[src/rtl/fetch_ctrl_pkg.sv]
// rtl/fetch_ctrl_pkg.sv - shared types and constants for the instruction fetch controller
package fetch_ctrl_pkg;

    typedef enum logic [2:0] {
        IDLE  = 3'd0,
        ISSUE = 3'd1,
        WAIT  = 3'd2,
        HOLD  = 3'd3,
        DRAIN = 3'd4
    } fetch_state_t;

    // addi x0,x0,0 is the bubble the IF/ID register sees when nothing was fetched
    localparam logic [31:0] NOP_INSN = 32'h0000_0013;

endpackage

[src/rtl/sat_counter.sv]
// rtl/sat_counter.sv - saturating up-counter with enable and synchronous clear
module sat_counter #(
    parameter int WIDTH = 32
) (
    input  logic             clk,
    input  logic             clr,
    input  logic             en,
    output logic [WIDTH-1:0] count
);

    always_ff @(posedge clk) begin
        if (clr) begin
            count <= '0;
        end else if (en && (count != {WIDTH{1'b1}})) begin
            count <= count + 1'b1;
        end
    end

endmodule

[src/rtl/imem_fetch_ctrl.sv]
// rtl/imem_fetch_ctrl.sv - single-outstanding instruction fetch controller with stall/redirect handling
module imem_fetch_ctrl #(
    parameter int                    ADDR_WIDTH = 32,
    parameter int                    DATA_WIDTH = 32,
    parameter logic [DATA_WIDTH-1:0] NOP_INSN   = fetch_ctrl_pkg::NOP_INSN
) (
    input  logic                  clk,
    input  logic                  rst,
    input  logic [ADDR_WIDTH-1:0] pc_f,
    input  logic                  pcsrc_e,
    input  logic                  hazard_stall,
    output logic                  imem_req,
    output logic [ADDR_WIDTH-1:0] imem_addr,
    input  logic                  imem_ack,
    input  logic [DATA_WIDTH-1:0] imem_rdata,
    output logic [DATA_WIDTH-1:0] ins_f,
    output logic                  ins_valid,
    output logic                  pc_write,
    output logic                  if_id_write,
    output logic [31:0]           stall_cnt,
    output logic                  proto_err
);

    import fetch_ctrl_pkg::*;

    fetch_state_t          state;
    fetch_state_t          next_state;
    logic [DATA_WIDTH-1:0] hold_buf;
    logic                  capture;
    logic                  discard;
    logic                  cnt_en;
    logic                  stray_ack;

    always_ff @(posedge clk) begin
        if (rst) begin
            state     <= IDLE;
            hold_buf  <= NOP_INSN;
            proto_err <= 1'b0;
        end else begin
            state <= next_state;
            if (capture) begin
                hold_buf <= imem_rdata;
            end else if (discard) begin
                hold_buf <= NOP_INSN;
            end
            if (stray_ack) begin
                proto_err <= 1'b1;
            end
        end
    end

    always_comb begin
        next_state  = state;
        imem_req    = 1'b0;
        imem_addr   = '0;
        ins_f       = NOP_INSN;
        ins_valid   = 1'b0;
        pc_write    = 1'b0;
        if_id_write = 1'b0;
        capture     = 1'b0;
        discard     = 1'b0;
        cnt_en      = 1'b0;
        stray_ack   = 1'b0;

        case (state)
            IDLE: begin
                stray_ack  = imem_ack;
                next_state = ISSUE;
            end
            ISSUE: begin
                imem_req   = 1'b1;
                imem_addr  = pc_f;
                stray_ack  = imem_ack;
                next_state = pcsrc_e ? DRAIN : WAIT;
            end
            WAIT: begin
                if (imem_ack) begin
                    if (pcsrc_e) begin
                        next_state = ISSUE;
                    end else begin
                        ins_f     = imem_rdata;
                        ins_valid = 1'b1;
                        if (!hazard_stall) begin
                            pc_write   = 1'b1;
                            next_state = ISSUE;
                        end else begin
                            capture    = 1'b1;
                            next_state = HOLD;
                        end
                    end
                end else begin
                    cnt_en = 1'b1;
                    if (pcsrc_e) begin
                        next_state = DRAIN;
                    end
                end
            end
            HOLD: begin
                ins_f     = hold_buf;
                ins_valid = 1'b1;
                stray_ack = imem_ack;
                if (pcsrc_e) begin
                    discard    = 1'b1;
                    next_state = ISSUE;
                end else if (!hazard_stall) begin
                    pc_write   = 1'b1;
                    next_state = ISSUE;
                end
            end
            DRAIN: begin
                // The response to the abandoned request must be swallowed before reissuing
                if (imem_ack) begin
                    next_state = ISSUE;
                end else begin
                    cnt_en = 1'b1;
                end
            end
            default: begin
                next_state = IDLE;
            end
        endcase

        if (state != IDLE) begin
            if_id_write = !hazard_stall || pcsrc_e;
            if (pcsrc_e) begin
                pc_write = 1'b1;
            end
        end

        if (rst) begin
            imem_req    = 1'b0;
            imem_addr   = '0;
            pc_write    = 1'b0;
            if_id_write = 1'b0;
            ins_valid   = 1'b0;
            ins_f       = NOP_INSN;
        end
    end

    sat_counter #(
        .WIDTH(32)
    ) u_stall_cnt (
        .clk   (clk),
        .clr   (rst),
        .en    (cnt_en),
        .count (stall_cnt)
    );

endmodule

[config.mk]
export PLATFORM = asap7
export DESIGN_NAME = imem_fetch_ctrl
export DESIGN_NICKNAME = d
export VERILOG_FILES = /design/src/rtl/fetch_ctrl_pkg.sv /design/src/rtl/sat_counter.sv /design/src/rtl/imem_fetch_ctrl.sv
export SDC_FILE = /design/constraint.sdc
export NUM_CORES = 1
export LEC_CHECK = 0
export BUFFER_PORTS_ARGS = -buffer_cell BUFx2_ASAP7_75t_R
export CORE_MARGIN = 1.2
export CORE_UTILIZATION = 45
export CORNER = BC
export DETAILED_ROUTE_END_ITERATION = 16
export GPL_TIMING_DRIVEN = 0
export PLACE_DENSITY = 0.78
export SYNTH_ARGS = -nofsm -noshare
export SYNTH_HDL_FRONTEND = slang
export SYNTH_SLANG_ARGS = --single-unit
[constraint.sdc]
# times in ps, capacitances in fF
create_clock -name clk -period 210 [get_ports clk]
set_input_delay 31.5 -clock clk [delete_from_list [all_inputs] [get_ports clk]]
set_output_delay 31.5 -clock clk [all_outputs]
set_load 2 [all_outputs]
[asap7_excerpts/config.mk]
# Excerpt of asap7/config.mk
# The design's config.mk overrides what is set with ?=.
export DONT_USE_CELLS          = *x1p*_ASAP7* *xp*_ASAP7*
export DONT_USE_CELLS          += SDF* ICG*
export IO_PLACER_H             ?= M4
export IO_PLACER_V             ?= M5
export PLACE_DENSITY ?= 0.60
export MIN_ROUTING_LAYER       ?= M2
export MIN_CLK_ROUTING_LAYER   ?= M4
export MAX_ROUTING_LAYER       ?= M7
[asap7_excerpts/tech.lef]
# Excerpt of asap7/lef/asap7_tech_1x_201209.lef
LAYER M1
  TYPE ROUTING ;
  DIRECTION VERTICAL ;
  PITCH 0.036 ;
  WIDTH 0.018 ;
END M1
LAYER M2
  TYPE ROUTING ;
  DIRECTION HORIZONTAL ;
  WIDTH 0.018 ;
  PITCH 0.045 0.036 ;
END M2
LAYER M3
  TYPE ROUTING ;
  DIRECTION VERTICAL ;
  PITCH 0.036 ;
  WIDTH 0.018 ;
END M3
LAYER M4
  TYPE ROUTING ;
  DIRECTION HORIZONTAL ;
  PITCH 0.048 ;
  WIDTH 0.024 ;
END M4
LAYER M5
  TYPE ROUTING ;
  DIRECTION VERTICAL ;
  PITCH 0.048 ;
  WIDTH 0.024 ;
END M5
LAYER M6
  TYPE ROUTING ;
  DIRECTION HORIZONTAL ;
  PITCH 0.064 ;
  WIDTH 0.032 ;
END M6
LAYER M7
  TYPE ROUTING ;
  DIRECTION VERTICAL ;
  PITCH 0.064 ;
  WIDTH 0.032 ;
  TYPE ROUTING ;
  DIRECTION VERTICAL ;
END M7
# Excerpt of asap7/lef/asap7sc7p5t_28_R_1x_220121a.lef
SITE asap7sc7p5t
  CLASS CORE ;
  SIZE 0.054 BY 0.270 ;
END asap7sc7p5t
[asap7_excerpts/setRC.tcl]
# Excerpt of asap7/setRC.tcl
# kohm/um and fF/um, for estimates until the routed wires are extracted.
set_layer_rc -layer M2 -resistance 4.62311E-02 -capacitance 1.84542E-01
set_layer_rc -layer M3 -resistance 3.63251E-02 -capacitance 1.53955E-01
set_layer_rc -layer M4 -resistance 2.03083E-02 -capacitance 1.89434E-01
set_layer_rc -layer M5 -resistance 1.93005E-02 -capacitance 1.71593E-01
set_layer_rc -layer M6 -resistance 1.18619E-02 -capacitance 1.76146E-01
set_layer_rc -layer M7 -resistance 1.25311E-02 -capacitance 1.47030E-01
set_wire_rc -signal -resistance 3.23151E-02 -capacitance 1.73323E-01
set_wire_rc -clock -resistance 5.13971E-02 -capacitance 1.44549E-01
[asap7_excerpts/cells.lib]
/* Excerpt of the cell library that the flow read, with its values unchanged. It holds, for a
   selection of cell families, the type with the most total area after synthesis of the first run.
   Some cells of the worst setup path after layout of the first run are included. Delay tables are
   given for some arcs of that path, cut to the rows and columns near its slews and loads. Units and
   nominal conditions, the same in each file, are given once. Other cells, attributes and tables are
   omitted. */
/* asap7/lib/NLDM/asap7sc7p5t_INVBUF_RVT_FF_nldm_220122.lib.gz */
library (asap7sc7p5t_INVBUF_RVT_FF_nldm_211120) {
  delay_model : table_lookup;
  capacitive_load_unit (1,ff);
  leakage_power_unit : "1pW";
  time_unit : "1ps";
  voltage_unit : "1V";
  input_threshold_pct_fall : 50;
  input_threshold_pct_rise : 50;
  nom_temperature : 0;
  nom_voltage : 0.77;
  output_threshold_pct_fall : 50;
  output_threshold_pct_rise : 50;
  slew_lower_threshold_pct_fall : 10;
  slew_lower_threshold_pct_rise : 10;
  slew_upper_threshold_pct_fall : 90;
  slew_upper_threshold_pct_rise : 90;
  operating_conditions (PVT_0P77V_0C) {
    process : 1;
    temperature : 0;
    voltage : 0.77;
  }
  lu_table_template (delay_template_7x7_x1) {
    variable_1 : input_net_transition;
    variable_2 : total_output_net_capacitance;
  }
  cell (BUFx3_ASAP7_75t_R) {
    area : 0.08748;
    pin (Y) {
      direction : output;
      function : "A";
      timing () {
        related_pin : "A";
        timing_sense : positive_unate;
        timing_type : combinational;
        cell_rise (delay_template_7x7_x1) {
          index_1 ("5, 10, 20");
          index_2 ("1.44, 2.88");
          values ( \
            "11.5991, 13.2707", \
            "13.1278, 14.7776", \
            "15.8255, 17.495" \
          );
        }
      }
    }
    pin (A) {
      direction : input;
      capacitance : 0.693513;
    }
  }
  cell (INVx5_ASAP7_75t_R) {
    area : 0.10206;
    pin (Y) {
      direction : output;
      function : "!A";
      timing () {
        related_pin : "A";
        timing_sense : negative_unate;
        timing_type : combinational;
        cell_rise (delay_template_7x7_x1) {
          index_1 ("5, 10");
          index_2 ("2.88, 5.76, 11.52");
          values ( \
            "4.66341, 6.25112, 9.39835", \
            "5.95016, 7.91316, 11.0604" \
          );
        }
      }
    }
    pin (A) {
      direction : input;
      capacitance : 3.22842;
    }
  }
}
/* asap7/lib/NLDM/asap7sc7p5t_OA_RVT_FF_nldm_211120.lib.gz */
library (asap7sc7p5t_OA_RVT_FF_nldm_211120) {
  cell (OA21x2_ASAP7_75t_R) {
    area : 0.10206;
    leakage_power () {
      value : 118.393;
    }
    pin (Y) {
      direction : output;
      function : "(A1 * B) + (A2 * B)";
    }
    pin (A1) {
      direction : input;
      capacitance : 0.618357;
    }
    pin (A2) {
      direction : input;
      capacitance : 0.64849;
    }
    pin (B) {
      direction : input;
      capacitance : 0.636321;
    }
  }
}
/* asap7/lib/NLDM/asap7sc7p5t_SIMPLE_RVT_FF_nldm_211120.lib.gz */
library (asap7sc7p5t_SIMPLE_RVT_FF_nldm_250407) {
  lu_table_template (delay_template_7x7) {
    variable_1 : input_net_transition;
    variable_2 : total_output_net_capacitance;
  }
  cell (AND5x2_ASAP7_75t_R) {
    area : 0.2916;
    pin (Y) {
      direction : output;
      function : "(A * B * C * D * E)";
      timing () {
        related_pin : "A";
        timing_sense : positive_unate;
        timing_type : combinational;
        cell_rise (delay_template_7x7) {
          index_1 ("10, 20");
          index_2 ("5.76, 11.52");
          values ( \
            "30.2261, 39.3147", \
            "32.7199, 41.7832" \
          );
        }
      }
    }
    pin (A) {
      direction : input;
      capacitance : 1.08663;
    }
    pin (B) {
      direction : input;
      capacitance : 1.0386;
    }
    pin (C) {
      direction : input;
      capacitance : 1.07039;
    }
    pin (D) {
      direction : input;
      capacitance : 1.03709;
    }
    pin (E) {
      direction : input;
      capacitance : 1.02537;
    }
  }
  cell (NAND2x1_ASAP7_75t_R) {
    area : 0.08748;
    pin (Y) {
      direction : output;
      function : "(!A) + (!B)";
      timing () {
        related_pin : "B";
        timing_sense : negative_unate;
        timing_type : combinational;
        cell_fall (delay_template_7x7) {
          index_1 ("10, 20, 40");
          index_2 ("0.72, 1.44");
          values ( \
            "6.2146, 8.04685", \
            "7.52647, 9.95867", \
            "9.01385, 12.2779" \
          );
        }
      }
    }
    pin (A) {
      direction : input;
      capacitance : 1.07898;
    }
    pin (B) {
      direction : input;
      capacitance : 1.08055;
    }
  }
  cell (NOR2x1_ASAP7_75t_R) {
    area : 0.08748;
    cell_leakage_power : 45.8729;
    leakage_power () {
      value : 45.8729;
    }
    pin (Y) {
      direction : output;
      function : "(!A * !B)";
    }
    pin (A) {
      direction : input;
      capacitance : 1.08944;
    }
    pin (B) {
      direction : input;
      capacitance : 1.10419;
    }
  }
}
/* asap7/lib/NLDM/asap7sc7p5t_SEQ_RVT_FF_nldm_220123.lib */
library (asap7sc7p5t_SEQ_RVT_FF_nldm_220123) {
  lu_table_template (delay_template_7x7) {
    variable_1 : input_net_transition;
    variable_2 : total_output_net_capacitance;
  }
  cell (DFFHQNx1_ASAP7_75t_R) {
    area : 0.2916;
    leakage_power () {
      value : 150.698;
    }
    pin (QN) {
      direction : output;
      function : "IQN";
      timing () {
        related_pin : "CLK";
        timing_sense : non_unate;
        timing_type : rising_edge;
        cell_fall (delay_template_7x7) {
          index_1 ("10, 20, 40");
          index_2 ("0.72, 1.44");
          values ( \
            "33.746, 37.3171", \
            "36.461, 40.0331", \
            "40.3932, 43.9543" \
          );
        }
      }
    }
    pin (CLK) {
      direction : input;
      capacitance : 0.52201;
    }
    pin (D) {
      direction : input;
      capacitance : 0.62135;
    }
    ff (IQN,IQNN) {
      clocked_on : "CLK";
      next_state : "!D";
    }
  }
}
# Use of the excerpt's cells after synthesis of the first run
# synth_cell_usage
lib_cell	count	area_um2
DFFHQNx1	68	19.829
OA21x2	64	6.532
NOR2x1	70	6.124
NAND2x1	67	5.861
BUFx3	2	0.175
other types (25)	250	22.030
total	521	60.551

# Worst setup path after layout of the first run, arc by arc
# Loads are pin plus wire capacitance. Wire resistance can move a delay away from a plain table lookup.
# layout_path_start
kind	register to output
launch_clk_at_ps	47.1
# layout_arcs
lib_cell	arc	edges	input_wire_delay_ps	in_slew_ps	load_fF	arc_delay_ps
DFFHQNx1	CLK to QN	rise to fall	0.0	17.7	1.43	39.3
BUFx6f	A to Y	fall to fall	0.1	17.2	5.65	16.7
INVx5	A to Y	fall to rise	1.2	9.7	5.48	7.3
AND5x2	A to Y	rise to rise	0.8	10.0	10.05	36.4
BUFx6f	A to Y	rise to rise	1.1	39.8	10.80	22.8
NAND2x1	B to Y	rise to fall	1.0	15.8	0.76	7.1
OA21x2	B to Y	fall to fall	0.1	8.6	1.41	13.6
NOR2x1	B to Y	fall to rise	0.2	8.1	0.88	7.3
BUFx3	A to Y	rise to rise	0.1	12.6	2.22	14.7
# layout_path_end
arrival_ps	216.9
t_required_ps	178.5
setup_slack_ps	-38.4

==> results of run 1 <==
## worst reg2reg max path, delay by kind of cell (launching register included)
| family | cells | stage delay [ps] |
|---|---|---|
| compound gates | 2 | 38 |
| xor+xnor | 1 | 26 |
| buf+inv | 4 | 60 |
| flops | 1 | 41 |
| simple gates | 2 | 55 |
## through the flow
step           setup slack [ps]  area (um^2)  total power (uW)  util (%)  cells
2_1_floorplan            -23.24        60.71             626.6         -    521
3_3_place_gp             -31.71        75.41             694.0     57.54    773
3_5_place_dp             -32.49        75.41             695.6     57.54    773
4_1_cts                  -33.77        85.57              1171     65.30    843
5_1_grt                  -45.73        92.10              1249     70.28    862
6_report                 -38.37        92.10              1223     70.28    862
## synth_stat cells
cell	n	area [um^2]
AND2x2	38	3.324
AND3x1	15	1.312
AND4x1	4	0.4082
AND5x1	1	0.1166
AO21x1	12	1.050
AO32x1	2	0.2333
AOI211x1	4	0.6998
AOI21x1	4	0.4666
AOI221x1	1	0.2041
BUFx2	29	2.114
BUFx3	2	0.1750
BUFx6f	1	0.1458
DFFHQNx1	68	19.83
INVx1	50	2.187
NAND2x1	67	5.861
NOR2x1	70	6.124
NOR3x1	1	0.1604
OA211x2	16	1.866
OA21x2	64	6.532
OA22x2	1	0.1458
OAI21x1	13	1.516
OAI22x1	3	0.4374
OR2x2	9	0.7873
OR3x1	21	1.837
OR3x2	1	0.1021
OR3x4	1	0.1312
OR4x1	11	1.123
OR4x2	1	0.1166
OR5x1	5	0.5832
XNOR2x2	6	0.9623
## cell usage in the layout (no fill, tap or decap), types with 11 or more instances in the layout
master    synthesis  routed
BUFx2            29     126
BUFx3             2      82
NOR2x1           70      68
OA21x2           64      64
DFFHQNx1         68      63
BUFx6f            1      58
NAND2x1          67      48
INVx1            50      44
AND2x4            0      22
NAND2x2           0      19
OR3x1            21      18
OA211x2          16      16
AND2x2           38      15
AND3x1           15      14
OAI21x1          13      13
AO21x1           12      11
OR4x1            11      11
## report_power, final
group	total (uW)	leakage [uW]	internal, uW	switching [uW]
Clock	452	0.00195	260	193
Combinational	273	0.0639	148	126
Sequential	497	0.0113	494	3.27
Total	1220	0.0771	901	322
## state kept, by name, indices dropped and copies added (netlist names)
signal / flops
state: 3
proto_err: 1
hold_buf: 32
u_stall_cnt.count: 32
## metal layers
metal / wire (um) / part of all wire (%)
M3: 856 / 50
M7: 0 / 0
M2: 581 / 34
M4: 167 / 9.7
M6: 0 / 0
M5: 111 / 6.5
## worst max-delay path by stage
stage                                      startpoint  slack, ps  depth (start not counted)                                  to
global placement    u_stall_cnt.count[2]$_SDFFE_PP0P_        -32                          7  u_stall_cnt.count[20]$_SDFFE_PP0P_
global route                    state[1]$_SDFFE_PP0P_        -46                          8                           ins_f[29]
CTS                             state[2]$_SDFFE_PP0P_        -34                          8                            ins_f[2]
floorplan           u_stall_cnt.count[2]$_SDFFE_PP0P_        -23                          7  u_stall_cnt.count[20]$_SDFFE_PP0P_
detailed placement  u_stall_cnt.count[0]$_SDFFE_PP0P_        -32                          7  u_stall_cnt.count[20]$_SDFFE_PP0P_
finish                          state[1]$_SDFFE_PP0P_        -38                          8                            ins_f[9]
## what timing repair did
action | in CTS | in global routing
setup buffers | 45 | 15
pin swaps | 31 | 53
hold buffers | 3 | 0
hold endpoints to repair | 3 | 0
endpoints found under the setup margin | 130 | 130
gates cloned | 7 | 5
gates resized for setup | 113 | 141
## logic make-up (layout without fill, tap and decap cells)
kind of cell    after synthesis  count (layout)  synth area share, %
simple gates                245             245                36.31
flops                        68              68                32.75
buf+inv                      82             339                7.633
compound gates              120             120                21.72
xor+xnor                      6               6                1.589
## area by class of cell
type	count	area share (%)
Inverter	50	2.549
Timing Repair Buffer	243	24.24
Tap cell	84	2.659
Sequential cell	68	21.61
Buffer	30	4.068
Multi-Input combinational cell	371	42.41
Clock inverter	3	0.2691
Clock buffer	13	2.200
==> reports/summary.txt, run 1 <==
Status = complete, but fails checks
Failing checks = negative setup slack
Maximum VDD drop = 4.566 mV
Clock slew at reported path FFs = 18 ps
Sink Count = 68
First-pass GRT wire length = 2532 um
Gr usage total = 9.945%
Die Wd = 14.00 um
P_leak = 0.07715 uW
CP Launch Type = flip-flop
Setup slack after layout = -38.37 ps
Post-synthesis net count = 590
Io pins = 170
Die Area = 196.0 um^2
HPWL Detailed = 1160 um
Vias = 5691
Max Slew Vio Count = 0
Syn-to-layout area delta = 52.11%
GR Util M2 = 21.12%
Sequential Area = 19.90 um^2
# diodes = 0
H-Tree Depth = 3
Core area = 131.0 um^2
Peak Freq = 4.026 GHz
Period utilization = 118.3%
Critical hold path startpoint = imem_rdata[30]
Post-layout nets = 842
Worst R2R Start = state[1]$_SDFFE_PP0P_
Critical path type = flip-flop to primary output
Tightest hold margin = 8.651 ps
Remaining DRCs = 0
Most used cell, CP = BUFx6f
Crit path max fanout = 7
Die height = 14.00 um
Final Hold Viols = 0
Sequential-to-total area share from yosys stat = 32.75%
WHS Path Cells = 4
Flops & latches, synth = 68
Max-cap violations = 0
Skew final = 3.666 ps
Skew-Pair Late Insertion Delay = 48 ps
Least-Margin Pin Slew = 55.93 ps
Worst EP required = 179 ps
Critical-path top delay cell = DFFHQNx1
Gr busiest metal = M2
Vias per std cell = 6.602
Synthesized area = 60.55 um^2
Syn Inst Count = 521
Fillers = 649
Gp weighted congestion = 0.5576
Routed wire length per instance = 1.992 um
Number of global-route vias before repair = 5349
Hold Path Sink = hold_buf[30]$_SDFFE_PP0P_
RSZ-0062 raised after global routing = true
Capture point of the worst reg-to-reg path = u_stall_cnt.count[24]$_SDFFE_PP0P_
M3 Resource Use GR = 20.23%
WP buf/inv = 4
Largest stage delay, worst path = 39 ps
CP arrival = 217 ps
Setup TNS after final layout = -2835 ps
Post-route ant nets = 0
Reg2Reg Depth = 9
Hold/Removal Path Class = input port to flip-flop
Relative slew margins = 82.52%
Initial drt markers = 89
Area occupied by multi-input gates = 39.06 um^2
# setup viols final = 128
Share of cells above drive strength 1 = 59.77%
Root buf cell = BUFx4
Number of port buffers = 168
Post-Route WL = 1717 um
Critical path capture point type = primary output
Global route overflow = 0
TritonCTS clock tree = built
R2r setup slk = -22 ps
M4 Usage GRT = 2.814%
Yosys Warn Count = 1
Initial core utilization = 46.21%
Largest net degree at the start of global routing = 13
Synth unique cells = 30
CP top delay family = buffers and inverters
Period minus WS final = 248.4 ps
Critical Path, Cell by Cell = BUFx6f -> INVx5 -> AND5x2 -> BUFx6f -> NAND2x1 -> OA21x2 -> NOR2x1 -> BUFx3
PD cells = 13280 nW/um^2
1st-pass router iterations = 3
Site Rows = 42
Maximum clock path buffer count = 2
Total CTS buffers = 9
Avg Cell Area, Syn = 0.1162 um^2
No activity file was read; power rests on OpenSTA's default activity.
==> run 2: changes to the inputs <==
PLACE_DENSITY = 0.84   (was 0.78)
==> run 2 against run 1 <==
  * The run still ends with negative setup slack unresolved
  * Final area is 1.2% lower
  * Total power is 5.6% higher
  * Hold slack worse by 6.4 ps
  * Combinational power hardly changed
  * Clock skew is 0.68 ps lower
  * Largest power group is now the clock network
==> reports/summary.txt, run 2 (synthesized netlist as in run 1, its figures left out) <==
Status = complete, but fails checks
Failing checks = negative setup slack
Die height = 14.00 um (unchanged)
Total CTS buffers = 9 (unchanged)
Placed Area = 75.41 um^2 (unchanged)
Number of global-route vias before repair = 5488 (+2.6%)
Final Hold Viols = 0 (unchanged)
Capture point of the worst reg-to-reg path = u_stall_cnt.count[24]$_SDFFE_PP0P_
Largest registers = hold_buf x32, u_stall_cnt.count x32, state x3
Critical hold path startpoint = imem_rdata[0]
Largest net degree at the start of global routing = 13 (unchanged)
CP Launch Type = flip-flop
Hold/Removal Path Class = input port to flip-flop
CP arrival = 216 ps (about the same)
# setup viols final = 98 (-23%)
First-pass GRT wire length = 2615 um (+3.3%)
Least-Margin Pin Slew = 50.58 ps (-5.355 ps)
Critical path capture point type = primary output
Root buf cell = BUFx4
Crit path max fanout = 7 (unchanged)
Design area = 90.98 um^2 (-1.2%)
WHS Path Cells = 3 (-1)
Maximum clock path buffer count = 2 (unchanged)
PD cells = 14190 nW/um^2 (+6.9%)
H-Tree Depth = 3 (unchanged)
TritonCTS clock tree = built
1st-pass router iterations = 4 (+1)
Core area = 131.0 um^2 (unchanged)
Post-layout nets = 830 (-1.4%)
Relative slew margins = 84.19% (+1.7 points)
Gp weighted congestion = 0.6043 (+8.4%)
Worst EP required = 179 ps (about the same)
Io pins = 170 (unchanged)
Maximum VDD drop = 6.571 mV (+44%)
Setup TNS after final layout = -2449 ps (+386.0 ps)
Hold Path Sink = hold_buf[0]$_SDFFE_PP1P_
Initial core utilization = 46.21% (unchanged)
R2r setup slk = -20 ps (+3 ps)
Remaining DRCs = 0 (unchanged)
Post-route ant nets = 0 (unchanged)
Vias = 5649 (-0.74%)
Syn-to-layout area delta = 50.25%
RSZ-0062 raised after global routing = true
Period utilization = 117.9% (-0.33 points)
Max Slew Vio Count = 0 (unchanged)
Commonest non-fill, non-tap cell in the layout = BUFx2
Sink Count = 68 (unchanged)
Skew-Pair Late Insertion Delay = 47 ps (about the same)
Reg2Reg Depth = 9 (unchanged)
Setup slack after layout = -37.68 ps (+0.6930 ps)
Share of cells above drive strength 1 = 56.73% (-3.0 points)
Vias per std cell = 6.654 (+0.78%)
Number of port buffers = 168 (unchanged)
Clock slew at reported path FFs = 17 ps (about the same)
HPWL Detailed = 1183 um (+2.0%)
Initial drt markers = 122 (+37%)
Post-Route WL = 1712 um (-0.29%)
Critical path type = flip-flop to primary output
Most frequent cells in the layout = BUFx2, BUFx3, BUFx6f, NOR2x1, NAND2x1
Site Rows = 42 (unchanged)
P_leak = 0.07543 uW (-2.2%)
Gr usage total = 10.27% (+0.33 points)
Max-cap violations = 0 (unchanged)
Routed wire length per instance = 2.016 um (+1.2%)
Period minus WS final = 247.7 ps (-0.6930 ps)
# diodes = 0 (unchanged)
Skew final = 2.988 ps (-0.6773 ps)
Worst R2R Start = state[1]$_SDFFE_PP0P_
Fillers = 669 (+3.1%)
Global route overflow = 0 (unchanged)
Die Wd = 14.00 um (unchanged)
Die Area = 196.0 um^2 (unchanged)
Peak Freq = 4.038 GHz (+0.28%)
[run 2: cell count changes in the layout (fill, tap and decap cells not counted), sizes merged]
| cell | before | now |
|---|---|---|
| BUF | 286 | 274 |
| INV | 53 | 52 |
[run 2: final cells by class]
cell class | count | area, um^2 | share of cell area, %
multi-input combinational | 371 | 38.58 | 42.40
clock inverter | 2 | 0.1750 | 0.1923
buffer | 30 | 3.514 | 3.862
clock buffer | 13 | 2.464 | 2.708
timing repair buffer | 231 | 21.64 | 23.78
sequential | 68 | 19.89 | 21.86
tap | 84 | 2.449 | 2.692
inverter | 50 | 2.274 | 2.500
[run 2: worst max-delay path: stages (launching register included)]
cell	delay [ps]
DFFHQNx1	39
BUFx6f	17
INVx3	9
AND5x2	35
BUFx3	23
NAND2x1	7
OA21x2	13
NOR2x1	6
BUFx2	16
[run 2: power breakdown]
group	internal [uW]	total, uW	switching, uW
Sequential	494	497	3.51
Combinational	148	271	123
Clock	330	523	193
[run 2: layer usage]
metal	up-vias	wire length, um	track usage (%)
M1	2202	-	-
M2	2872	578	21.31
M3	435	831	20.91
M4	138	172	2.997
M5	2	128	4.951
M6	0	1	0
M7	-	0	0
[run 2: worst max path at each step]
stage                                            startpoint                            endpoint  slack (ps)
final                                 state[1]$_SDFFE_PP0P_                            ins_f[6]         -38
after CTS                             state[0]$_SDFFE_PP0P_                           ins_f[30]         -36
after global placement    u_stall_cnt.count[2]$_SDFFE_PP0P_  u_stall_cnt.count[20]$_SDFFE_PP0P_         -32
after global routing                  state[1]$_SDFFE_PP0P_                           ins_f[13]         -45
after floorplan           u_stall_cnt.count[2]$_SDFFE_PP0P_  u_stall_cnt.count[20]$_SDFFE_PP0P_         -23
after detailed placement  u_stall_cnt.count[2]$_SDFFE_PP0P_  u_stall_cnt.count[20]$_SDFFE_PP0P_         -33
[run 2: timing repair]
item,CTS,global route
setup buffers,34,17
endpoints found under the hold margin,1,1
pin swaps,54,24
endpoints found under the setup margin,130,127
resized for setup,230,29
cloned,8,2
hold buffers,1,1
[run 2: per-stage QoR]
stage	util, %	hold slack (ps)	std cells	power, uW	worst slack (ps)
2_1_floorplan	-	33.94	521	626.6	-23.24
3_3_place_gp	57.54	39.02	773	693.9	-31.84
3_5_place_dp	57.54	39.79	773	696.2	-32.68
4_1_cts	67.65	0.1334	831	1278	-36.07
5_1_grt	69.43	0.5324	849	1316	-44.81
6_report	69.43	2.203	849	1291	-37.68
